`src/rtl/piso_bit_serializer_if.sv`:
```
// Parallel-word handshake feeding the serializer: upstream (master) offers din/din_valid,
// the serializer (slave) answers with a combinational din_ready.
interface piso_bit_serializer_if #(
  parameter int DW = 8
);
  logic [DW-1:0] din;
  logic          din_valid;
  logic          din_ready;

  modport master (output din, output din_valid, input din_ready);
  modport slave  (input din, input din_valid, output din_ready);
endinterface

```
`src/rtl/piso_bit_serializer.sv`:
```
// Parallel-in/serial-out stage: takes DW-bit words over valid/ready and emits one bit per
// clock with no gap between back-to-back words; idle fill is IDLE_BIT.
module piso_bit_serializer #(
  parameter int DW        = 8,
  parameter bit MSB_FIRST = 1'b1,
  parameter bit IDLE_BIT  = 1'b0
) (
  input  logic                    clk,
  input  logic                    rst_n,
  piso_bit_serializer_if.slave    in_if,
  output logic                    sout_o,
  output logic                    sout_valid_o,
  output logic                    sout_last_o
);

  localparam int              CW       = (DW > 1) ? $clog2(DW) : 1;
  localparam logic [CW-1:0]   LAST_IDX = CW'(DW - 1);

  typedef enum logic {
    ST_IDLE,
    ST_SHIFT
  } state_t;

  state_t          state_q, state_d;
  logic [CW-1:0]   cnt_q, cnt_d;
  logic [DW-1:0]   shreg_q, shreg_d;
  logic            sout_q, sout_d;
  logic            sout_valid_q, sout_valid_d;
  logic            sout_last_q, sout_last_d;

  logic            din_ready;
  logic            accept;
  logic            first_bit;
  logic            next_bit;
  logic [DW-1:0]   shreg_adv;
  logic [CW-1:0]   cnt_inc;

  // Ready is a function of state only, so upstream may use it to decide din_valid.
  assign din_ready       = (state_q == ST_IDLE) || ((state_q == ST_SHIFT) && (cnt_q == LAST_IDX));
  assign in_if.din_ready = din_ready;
  assign accept          = in_if.din_valid && din_ready;
  assign cnt_inc         = cnt_q + 1'b1;

  // The bit leaving next always sits one position behind the one currently on the line.
  generate
    if (MSB_FIRST) begin : g_msb
      assign first_bit = in_if.din[DW-1];
      assign next_bit  = shreg_q[DW-2];
      assign shreg_adv = shreg_q << 1;
    end else begin : g_lsb
      assign first_bit = in_if.din[0];
      assign next_bit  = shreg_q[1];
      assign shreg_adv = shreg_q >> 1;
    end
  endgenerate

  always_comb begin
    state_d      = state_q;
    cnt_d        = cnt_q;
    shreg_d      = shreg_q;
    sout_d       = sout_q;
    sout_valid_d = sout_valid_q;
    sout_last_d  = sout_last_q;

    if (accept) begin
      state_d      = ST_SHIFT;
      cnt_d        = '0;
      shreg_d      = in_if.din;
      sout_d       = first_bit;
      sout_valid_d = 1'b1;
      sout_last_d  = 1'b0;
    end else if (state_q == ST_SHIFT) begin
      if (cnt_q != LAST_IDX) begin
        cnt_d       = cnt_inc;
        shreg_d     = shreg_adv;
        sout_d      = next_bit;
        sout_last_d = (cnt_inc == LAST_IDX);
      end else begin
        state_d      = ST_IDLE;
        cnt_d        = '0;
        sout_d       = IDLE_BIT;
        sout_valid_d = 1'b0;
        sout_last_d  = 1'b0;
      end
    end
  end

  always_ff @(posedge clk or negedge rst_n) begin
    if (!rst_n) begin
      state_q      <= ST_IDLE;
      cnt_q        <= '0;
      shreg_q      <= '0;
      sout_q       <= IDLE_BIT;
      sout_valid_q <= 1'b0;
      sout_last_q  <= 1'b0;
    end else begin
      state_q      <= state_d;
      cnt_q        <= cnt_d;
      shreg_q      <= shreg_d;
      sout_q       <= sout_d;
      sout_valid_q <= sout_valid_d;
      sout_last_q  <= sout_last_d;
    end
  end

  assign sout_o       = sout_q;
  assign sout_valid_o = sout_valid_q;
  assign sout_last_o  = sout_last_q;

endmodule

```
`src/flat_wrapper.sv`:
```
// flat-port wrapper written by rule: the top's interface ports become plain ports
module piso_bit_serializer_flat 
#(
  parameter int DW        = 8,
  parameter bit MSB_FIRST = 1'b1,
  parameter bit IDLE_BIT  = 1'b0
)
  (clk, rst_n, sout_o, sout_valid_o, sout_last_o, in_if_din, in_if_din_valid, in_if_din_ready);
  piso_bit_serializer_if #(.DW(DW)) in_if_i ();
  input  logic clk;
  input  logic rst_n;
  output logic sout_o;
  output logic sout_valid_o;
  output logic sout_last_o;
  input wire logic [$bits(in_if_i.din)-1:0] in_if_din;
  input wire logic [$bits(in_if_i.din_valid)-1:0] in_if_din_valid;
  output wire logic [$bits(in_if_i.din_ready)-1:0] in_if_din_ready;
  assign in_if_i.din = in_if_din;
  assign in_if_i.din_valid = in_if_din_valid;
  assign in_if_din_ready = in_if_i.din_ready;
  piso_bit_serializer #(.DW(DW), .MSB_FIRST(MSB_FIRST), .IDLE_BIT(IDLE_BIT)) u_core (.clk(clk), .rst_n(rst_n), .in_if(in_if_i), .sout_o(sout_o), .sout_valid_o(sout_valid_o), .sout_last_o(sout_last_o));
endmodule
```
`config.mk`:
```
export PLATFORM = asap7
export DESIGN_NAME = piso_bit_serializer_flat
export DESIGN_NICKNAME = d
export VERILOG_FILES = /design/src/rtl/piso_bit_serializer_if.sv /design/src/rtl/piso_bit_serializer.sv /design/src/flat_wrapper.sv
export SDC_FILE = /design/constraint.sdc
export NUM_CORES = 1
export LEC_CHECK = 0
export ABC_AREA = 1
export BUFFER_PORTS_ARGS = -buffer_cell BUFx2_ASAP7_75t_R
export CORE_MARGIN = 2
export CORE_UTILIZATION = 30
export CORNER = TC
export DETAILED_ROUTE_END_ITERATION = 10
export GPL_TIMING_DRIVEN = 0
export PLACE_DENSITY = 0.52
export SLEW_MARGIN = 20
export SYNTH_ARGS = -nofsm -noshare
export SYNTH_HDL_FRONTEND = slang
export SYNTH_SLANG_ARGS = --single-unit
```
`constraint.sdc`:
```
# times in ps, capacitances in fF
create_clock -name clk -period 642 [get_ports clk]
set_input_delay 64.2 -clock clk [delete_from_list [all_inputs] [get_ports clk]]
set_output_delay 64.2 -clock clk [all_outputs]
set_load 1 [all_outputs]
```
# Word-level counts from Yosys, hierarchy flattened
# Cells that the tools add are included.
[word_totals]
inputBits = 11
register_bits = 14
out_inout_bits = 4
word_cells = 37
[classes]
eq_ne = 4
n_addsub = 1
reduce_logical = 7
n_bitwise = 1
n_mux = 18
[op_table]
columns = ["cell", "count"]
rows = [
  ["2-to-1 mux 7 bit", 3],
  ["2-to-1 mux 1 bit", 12],
  ["2-to-1 mux 3 bit", 3],
  ["equality test 3 bit, second input constant", 2],
  ["AND reduction 2 bit", 2],
  ["nonzero test 2 bit", 2],
  ["adder 3 x 1 -> 3 bit, second input constant", 1],
  ["!= test 3 bit, second input constant", 1],
  ["logical AND 1 bit", 2],
  ["!= test 2 x 1 -> 1 bit, second input constant", 1],
  ["logical OR 1 bit", 1],
  ["inverter 1 bit", 1],
]

# Logic depth before layout (Yosys ltp)
# Gate-level depths: netlist of the first run.
[logic_depth]
word_depth = 6
depth_mapped = 6
depth_no_buf = 5

# Worst setup path before layout of the first run
# Ideal clock, no wire load.
[synth_timing]
path_type = "flip-flop to flip-flop"
from = "register u_core.cnt_q[0]"
to = "register u_core.cnt_q[0]"
synth_period_minus_slack_ps = 251.6
slack_ps = 390.4
arrival_time_ps = 232.7
setup_time_ps = 18.9
stages_incl_launch_ff = 6
t_required_ps = 623.1
cell_sequence = "DFFASRHQNx1 NOR2x2 AOI21x1 NOR2x2 INVx5 AND3x4"
[synth_via]
elab_chain_len = 5
elab_cells_between_ends = 10
cone_classes = "add/sub (1); eq/ne (2); mux (3); reduce/logical (4)"
[synth_lines]
columns = ["item", "line_no", "rtl"]
rows = [
  ["from (decl)", "piso_bit_serializer.sv:25", "logic [CW-1:0] cnt_q, cnt_d;"],
  ["from (signal assigned)", "piso_bit_serializer.sv:98", "cnt_q <= cnt_d;"],
  ["branches (longest 5 deep; another with adder 3 x 1 -> 3 bit)", "-", ""],
]
# Several ways; the timed one is not identified. The select of a mux whose other input is x is not followed.
# A chain may end at the register's enable or synchronous reset.

# Worst setup path after layout of the first run
[layout_timing]
from = "register u_core.cnt_q[0]"
to = "output in_if_din_ready"
[layout_via]
elab_chain_len = 3
[layout_lines]
columns = ["item", "line_no", "rtl"]
rows = [
  ["equality test 3 bit", "piso_bit_serializer.sv:39", "assign din_ready = (state_q == ST_IDLE) || ((state_q == ST_SHIFT) && (cnt_q == LAST_IDX));"],
  ["logical AND 1 bit", "piso_bit_serializer.sv:39", ""],
  ["logical OR 1 bit", "piso_bit_serializer.sv:39", ""],
  ["to (decl)", "flat_wrapper.sv:17", "output wire logic [$bits(in_if_i.din_ready)-1:0] in_if_din_ready;"],
]
# Every way passes these cells.

==> results.ini, run 1 <==
[setup_path]
cp.arrival_ps=271
crit_slowest_cell=DFFASRHQNx1
r2r_cells=5
cp_cell_sequence=NOR2x2 -> AOI21x1 -> INVx1 -> BUFx2
cp_max_fo=10
critPathMaxStageDelay_ps=80
cp_data_required_time_ps=578
crit_type=flop to output pin
rr_endpoint=u_core.cnt_q[0]
worst_setup_path_end_kind=output pin
ff2ff_setup_slack_ps=360
regToRegStartpoint=u_core.cnt_q[0]
cp-start-kind=flop

[floorplan]
die_h_um=10.12
die_w_um=10.12
dieArea_um2=102.4
coreArea_um2=35.93
std_cell_rows=22
initial_core_util=0.3129
io_pins=15

[power]
p_leak_nw=8.343
power_density_nw_per_um2=8848
vdd.ir_drop.worst_mv=1.722

[cells_and_area]
nFillCells=202
fin_nets=116
finalCoreUtilization=0.4018
diodes=0
drive_gt1_frac=0.2596
area_growth_pct=28.41

[logic_synthesis]
yosysSeqAreaShare=0.4721
synth_seq_cells=14
postSynth.asyncResetShare=1.000
synth_area_leaders=DFFASRHQNx1, AOI211x1, AOI21x1, NAND2x1, INVx1
synth.distinct_cells=21
synthCells=74
syn-cell-area_um2=11.24
yosysWarnings=1
synth-main-ff-cell=DFFASRHQNx1
yosysTopAreaCell=DFFASRHQNx1
synth_top_cells_by_count=DFFASRHQNx1, INVx1, AOI21x1, NAND2x1, AOI211x1
yosysMostFrequentCell=DFFASRHQNx1
yosysTopAreaCellShare=0.4721
syn_area_per_cell_um2=0.1519

[sta]
timing.final.crit_share=0.5224
grt_setup_unrepaired=no
worst_pin_slew_ps=92.07
setup_tns_ps=0
fin_ws_ps=306.6
whs_ps=21.04
fin_skew_ps=2.754
final.min_clock_period_ps=335.4
drv_slew=0
max_slew_margin=0.7123
hold_viol=0
setup_viol=0
max_freq_ghz=2.981

[cts]
cts_sinks=14
post_cts_resized=0
cts_buffers=3
cts_tree=built
cts_hold_buf=0
cts_setup_buffers=0
clockBufferDepth=2
htreeDepth=1
clkTransAtPathRegs_ps=26
clk_latency_ps=42
root_buffer=BUFx2

[route]
drt_wl_total_um=211
num_vias=723
wl_m3_um=104
drt-initial-drc-count=8
avgViaCountPerCell=4.885
routedWlPerCell_um=1.426
drt_first_pass_iters=2
wl_m4_um=14
wirelength_m2_um=74
drc=0
ant_nets=0

[worst_hold_path]
hold_path_class=input port to async pin

[grt]
grt_overflow_total=0
grt_pass1_vias=744
grt_pass1_wl_um=346
grtUsageTotal=0.02733
grt_max_degree=15

[placed_design]
dpl.hpwl_um=161.5
port_buffers=13
routabilityCongestion=0.4755
pre_cts_slack_ps=356.6

[status]
outcome=finished clean

[flow_run]
cap_violations=0

-- final cells by class --
class / instances / area (um^2) / area share
Buffer: 2 / 0.1604 / 0.01111
Clock buffer: 4 / 0.3937 / 0.02727
Inverter: 14 / 0.6998 / 0.04848
Multi-Input combinational cell: 43 / 5.030 / 0.3485
Sequential cell: 14 / 5.307 / 0.3677
Tap cell: 44 / 1.283 / 0.08889
Tie cell: 14 / 0.6124 / 0.04242
Timing Repair Buffer: 13 / 0.9477 / 0.06566
-- power breakdown --
| part | leakage, nW | total (W) | internal (W) | switching (W) |
|---|---|---|---|---|
| Sequential | 2.32 | 0.0000478 | 0.0000393 | 0.00000844 |
| Clock | 0.443 | 0.0000185 | 0.00000999 | 0.00000850 |
| Combinational | 5.58 | 0.0000614 | 0.0000231 | 0.0000384 |
-- state kept, by name, summed over array words and instances (netlist names) --
name / flops
u_core.state_q: 1
u_core.sout_valid_o: 1
u_core.sout_last_o: 1
u_core.shreg_q: 7
u_core.cnt_q: 3
u_core.sout_o: 1
-- metal layers --
metal  share of wire  vias up  track usage
M7                 0        -            0
M6                 0        0            0
M5             0.076        0      0.01741
M4             0.066       13      0.01329
M3              0.49       25      0.05123
M2              0.35      395      0.05269
M1                 -      290            -
-- per-stage QoR --
step / instance area (um^2) / power [W] / cells
finish: 14.43 / 0.0001277 / 148
detailed placement: 14.04 / 0.0001109 / 144
floorplan: 11.81 / 0.00009900 / 87
global route: 14.43 / 0.0001334 / 148
CTS: 14.43 / 0.0001293 / 148
global placement: 14.04 / 0.0001105 / 144
-- cells by family (layout without fill, tap and decap cells) --
family                 after synthesis  in the layout  share of synthesized area
AOI/OAI and AO/OA                   22             22                     0.2607
buffers and inverters               16             33                    0.07652
DFF                                 14             14                     0.4721
other                                1             14                   0.003891
and+or+nand+nor                     21             21                     0.1868
-- critical path, delay by kind of cell, from the launching register on --
family	cells	cell delay [ps]
and+or+nand+nor	1	37
buffers and inverters	2	55
DFF	1	80
AOI/OAI and AO/OA	1	55
-- cells in the final DEF (no fill, tap or decap) --
cell and count:
BUFx2 17, BUFx3 1, AND4x2 1, AO21x1 2, INVx2 2, AND3x4 1, OA21x2 1, NAND2x1 8
BUFx8 1, AOI21x1 8, INVx5 1, DFFASRHQNx1 14, NOR2x2 2, INVx1 11, OR3x1 5, TIEHIx1 14
OAI22x1 2, AOI211x1 6, NOR2x1 3, AOI22x1 1, AND3x1 1, OAI21x1 2
-- worst max path at each step --
stage	startpoint	endpoint	slack, ps	depth (start not counted)
3_3_place_gp	u_core.cnt_q[0]	in_if_din_ready	358	4
5_1_grt	u_core.cnt_q[0]	in_if_din_ready	295	4
2_1_floorplan	u_core.cnt_q[0]	u_core.cnt_q[0]	390	5
3_5_place_dp	u_core.cnt_q[0]	in_if_din_ready	357	4
4_1_cts	u_core.cnt_q[0]	in_if_din_ready	304	4
6_report	u_core.cnt_q[0]	in_if_din_ready	307	4
No activity file was read; power rests on OpenSTA's default activity.
==> run 2, diff against run 1 <==
--- a/config.mk
+++ b/config.mk
@@ -5,14 +5,14 @@
 export SDC_FILE = /design/constraint.sdc
 export NUM_CORES = 1
 export LEC_CHECK = 0
-export ABC_AREA = 1
+export ABC_AREA = 0
 export BUFFER_PORTS_ARGS = -buffer_cell BUFx2_ASAP7_75t_R
 export CORE_MARGIN = 2
 export CORE_UTILIZATION = 30
 export CORNER = TC
 export DETAILED_ROUTE_END_ITERATION = 10
 export GPL_TIMING_DRIVEN = 0
-export PLACE_DENSITY = 0.52
+export PLACE_DENSITY = 0.54
 export SLEW_MARGIN = 20
 export SYNTH_ARGS = -nofsm -noshare
 export SYNTH_HDL_FRONTEND = slang
==> constraint.sdc (replaced) <==
# times in ps, capacitances in fF
create_clock -name clk -period 300 [get_ports clk]
set_input_delay 30 -clock clk [delete_from_list [all_inputs] [get_ports clk]]
set_output_delay 30 -clock clk [all_outputs]
set_load 1 [all_outputs]
==> results.ini, run 2 <==
[status]
outcome=finished clean

[setup_path]
critPathMaxStageDelay_ps=85
cp_max_fo=10
cp.arrival_ps=247
crit_type=flop to output pin
worst-path-buf-inv=3
worst_setup_path_end_kind=output pin
cp-start-kind=flop
cp_top_family=flip-flops
crit_slowest_cell=DFFASRHQNx1
cp_cell_sequence=NOR3x2 -> NOR2x2 -> INVx4 -> BUFx12f -> BUFx2
cp_data_required_time_ps=270

[cells_and_area]
final_common_cell=BUFx2
layout.area.seq_um2=5.307
multi_input_area_um2=4.389
area_growth_pct=30.26
final_cell_mix=BUFx2, DFFASRHQNx1, TIEHIx1
largest_reg_flops=7
diodes=0
reg.largest.list=u_core.shreg_q (7), u_core.cnt_q (3)
fin_nets=108
regMostFlops=u_core.shreg_q
drive_gt1_frac=0.3646
nFillCells=177

[logic_synthesis]
yosysSeqAreaShare=0.5007
syn_area_per_cell_um2=0.1631
synth_seq_cells=14
synthCells=65
synth_area_leaders=DFFASRHQNx1, NAND2x1, AOI21x1, OA211x2, OAI21x1
yosysMostFrequentCell=DFFASRHQNx1
synth-main-ff-cell=DFFASRHQNx1
synth_top_cells_by_count=DFFASRHQNx1, NAND2x1, AOI21x1, OA211x2, INVx1
synth.distinct_cells=21
syn-cell-area_um2=10.60
postSynth.asyncResetShare=1.000
yosysTopAreaCell=DFFASRHQNx1
yosysTopAreaCellShare=0.5007
yosysWarnings=1

[route]
ant_nets=0
num_vias=669
drt_first_pass_iters=2
drt-initial-drc-count=8
drc=0
routedWlPerCell_um=1.370
avgViaCountPerCell=4.848
drt_wl_total_um=189

[cts]
cts_sinks=14
cts_tree=built
clockBufferDepth=2
root_buffer=BUFx2
cts_buffers=3
clk_latency_ps=42
htreeDepth=1
clkTransAtPathRegs_ps=26

[floorplan]
io_pins=15
dieArea_um2=98.88
die_w_um=9.944
std_cell_rows=21
initial_core_util=0.3176
die_h_um=9.944
coreArea_um2=33.37

[sta]
hold_viol=0
timing.final.crit_share=0.9237
max_slew_margin=0.7992
worst_pin_slew_ps=64.27
fin_skew_ps=3.091
max_freq_ghz=3.609
final.min_clock_period_ps=277.1
setup_tns_ps=0
drv_slew=0
setup_viol=0
fin_ws_ps=22.90
grt_setup_unrepaired=no

[grt]
grtUsageTotal=0.02456
grt_pass1_wl_um=311
grt_pass1_vias=692
grt_max_degree=15
grt_overflow_total=0

[power]
p_leak_nw=8.637
vdd.ir_drop.worst_mv=9.239
power_density_nw_per_um2=20740

[worst_hold_path]
hold_path_class=input port to async pin

[placed_design]
pre_cts_slack_ps=44.56
port_buffers=13
routabilityCongestion=0.4635
dpl.hpwl_um=148.5

[flow_run]
cap_violations=0

[run 2: changes by cell type after synthesis, sizes merged]
cell,delta
AND3,-1
AND4,-1
AOI21,-1
AOI211,-6
BUF,+2
INV,-8
NAND2,+2
NOR2,-3
NOR3,+1
OA211,+7
OAI21,+1
OAI22,-1
OR2,+2
OR3,-3
[run 2: final cells by class]
cell class / count / area share
tie cells: 14 / 0.04435
plain buffers: 4 / 0.04013
inverters: 6 / 0.02218
clock buffers: 4 / 0.02851
repair buffers: 14 / 0.07392
multi-input cells: 40 / 0.3178
flip-flops and latches: 14 / 0.3844
well taps: 42 / 0.08870
[run 2: layer usage]
metal  track usage  vias up  part of all wire  wire (um)
M5         0.02251        0             0.095         18
M7               0        -                 0          0
M2         0.04801      363              0.37         70
M1               -      265                 -          -
M6               0        0                 0          0
M3         0.04626       28              0.48         91
M4        0.004508       13             0.048          9
[run 2: power breakdown]
group	switching, W	internal, W
Clock	0.0000175	0.0000214
Combinational	0.0000625	0.0000676
Sequential	0.0000259	0.0000914
[run 2: logic make-up after synthesis]
family,after synthesis,share of synthesized area
AOI/OAI and AO/OA,22,0.2407
other,1,0.004127
and+or+nand+nor,18,0.1733
DFF,14,0.5007
buffers and inverters,10,0.08116
[run 2: per-stage QoR]
step                area (um^2)  hold WS (ps)  total power [W]  utilization  instances
floorplan                 11.17         8.837        0.0002273            -         78
global placement          13.34         38.61        0.0002498       0.3997        133
detailed placement        13.34         38.80        0.0002512       0.3997        133
CTS                       13.81         2.381        0.0002901       0.4137        138
global route              13.81         2.500        0.0002983       0.4137        138
finish                    13.81         2.483        0.0002864       0.4137        138
[run 2: timing repair]
action,4_1_cts,5_1_grt
endpoints found under the setup margin,0,0
endpoints found under the hold margin,14,0
setup buffers,0,0
resized for setup,0,0
hold buffers,1,0
[run 2: worst paths after layout]
path / start / cells past startpoint / slack, ps / end
min in group clk: in_if_din[0] / 2 / 14 / u_core.shreg_q[0]
min reg2reg: u_core.shreg_q[3] / 1 / 55 / u_core.shreg_q[4]
max in group asynchronous: rst_n / 2 / 278 / u_core.state_q
max reg2reg: u_core.cnt_q[1] / 6 / 47 / u_core.shreg_q[1]
max: u_core.cnt_q[1] / 5 / 23 / in_if_din_ready
min: rst_n / 2 / 2 / u_core.shreg_q[0]
==> run 3, diff against run 2 <==
--- a/config.mk
+++ b/config.mk
@@ -8,11 +8,11 @@
 export ABC_AREA = 0
 export BUFFER_PORTS_ARGS = -buffer_cell BUFx2_ASAP7_75t_R
 export CORE_MARGIN = 2
-export CORE_UTILIZATION = 30
+export CORE_UTILIZATION = 45
 export CORNER = TC
 export DETAILED_ROUTE_END_ITERATION = 10
 export GPL_TIMING_DRIVEN = 0
-export PLACE_DENSITY = 0.54
+export PLACE_DENSITY = 0.72
 export SLEW_MARGIN = 20
 export SYNTH_ARGS = -nofsm -noshare
 export SYNTH_HDL_FRONTEND = slang
==> results.ini, run 3 (synthesis gave the netlist of run 2 again) <==
[status]
outcome=finished clean

[flow_run]
cap_violations=0

[sta]
worst_pin_slew_ps=63.63
max_freq_ghz=3.622
fin_skew_ps=2.565
drv_slew=0
grt_setup_unrepaired=no
timing.final.crit_share=0.9204
final.min_clock_period_ps=276.1
hold_viol=0
setup_viol=0
max_slew_margin=0.8012
setup_tns_ps=0

[cts]
clockBufferDepth=2
htreeDepth=1
cts_tree=built
cts_buffers=3
root_buffer=BUFx2
clk_latency_ps=42
cts_setup_buffers=0
cts_sinks=14
clkTransAtPathRegs_ps=27

[cells_and_area]
final_cell_mix=BUFx2, DFFASRHQNx1, TIEHIx1
regMostFlops=u_core.shreg_q
area_growth_pct=28.06
diodes=0
fin_nets=108
reg.largest.list=u_core.shreg_q (7), u_core.cnt_q (3)
final_common_cell=BUFx2
largest_reg_flops=7
drive_gt1_frac=0.3646

[floorplan]
die_w_um=8.853
initial_core_util=0.4860
std_cell_rows=17
io_pins=15
coreArea_um2=21.81
dieArea_um2=78.38
die_h_um=8.853

[setup_path]
worst_setup_path_end_kind=output pin
cp_max_fo=10
crit_type=flop to output pin
ff2ff_setup_slack_ps=48
cp.arrival_ps=246
cp_data_required_time_ps=270
r2r_cells=6
cp-start-kind=flop

[grt]
grt_overflow_total=0
grt_pass1_vias=698
grt_pass1_wl_um=316
grtUsageTotal=0.03145
grt_max_degree=15

[route]
avgViaCountPerCell=5.177
ant_nets=0
drt-initial-drc-count=22
wl_m3_um=84
routedWlPerCell_um=1.385
drt_wl_total_um=180
drc=0
wirelength_m2_um=73
num_vias=673
drt_first_pass_iters=3
wl_m4_um=13

[power]
p_sw_frac=0.3705
p_clk_frac=0.139
vdd.ir_drop.worst_mv=6.413
p_leak_nw=8.637
p_switching_w=0.0001062
power_w=0.0002867
power_density_nw_per_um2=21120
internal-power_w=0.0001805
p_comb_frac=0.454
p_seq_frac=0.408

[placed_design]
port_buffers=13
routabilityCongestion=0.4747
dpl.hpwl_um=140.3

[worst_hold_path]
hold_path_class=input port to async pin

-- run 3: cell counts in the layout (fill, tap and decap cells not counted) --
Identical to the previous run, type by type.
-- run 3: through the flow --
step	worst slack (ps)	utilization	cells	instance area [um^2]	hold slack (ps)
2_1_floorplan	58.23	-	78	11.17	8.837
3_3_place_gp	47.21	0.6009	125	13.11	38.01
3_5_place_dp	45.60	0.6009	125	13.11	37.93
4_1_cts	22.39	0.6223	130	13.57	3.149
5_1_grt	15.32	0.6223	130	13.57	2.981
6_report	23.89	0.6223	130	13.57	1.907
-- run 3: final cells by class --
cell class,count,area [um^2]
fill,125,8.238
sequential,14,5.307
multi-input combinational,40,4.389
timing repair buffer,14,1.021
tap,34,0.9914
tie,14,0.6124
buffer,4,0.5540
clock buffer,4,0.3937
inverter,6,0.3062
-- run 3: worst paths after layout --
path / from / to
min: rst_n / u_core.sout_o
min reg2reg: u_core.shreg_q[5] / u_core.shreg_q[6]
max reg2reg: u_core.cnt_q[1] / u_core.shreg_q[2]
min in group clk: in_if_din[0] / u_core.shreg_q[0]
max: u_core.cnt_q[1] / in_if_din_ready
max in group asynchronous: rst_n / u_core.state_q
-- run 3: timing repair --
| action | in CTS | in global routing |
|---|---|---|
| setup endpoints to repair | 0 | 0 |
| hold buffers | 1 | 0 |
| resized for setup | 0 | 0 |
| endpoints found under the hold margin | 14 | 0 |
-- run 3: metal layers --
metal,share of wire,track usage,vias to the layer above
M7,0,0,-
M6,0,0,0
M5,0.044,0.01381,0
M4,0.072,0.01416,11
M3,0.47,0.05429,31
M2,0.41,0.07212,366
M1,-,-,265
-- run 3: critical path, cell delays in order (launching register included) --
cell and delay, ps:
DFFASRHQNx1 85, NOR3x2 27, NOR2x2 34, INVx4 14, BUFx12f 21, BUFx2 20
-- run 3: power by group through the flow --
stage                     combinational [W]  sequential (W)   clock, W
after detailed placement           0.000131        0.000119          0
final                              0.000130        0.000117  0.0000397
after global routing               0.000138        0.000119  0.0000415
after global placement             0.000130        0.000118          0
after CTS                          0.000132        0.000117  0.0000397
after floorplan                    0.000111        0.000117          0
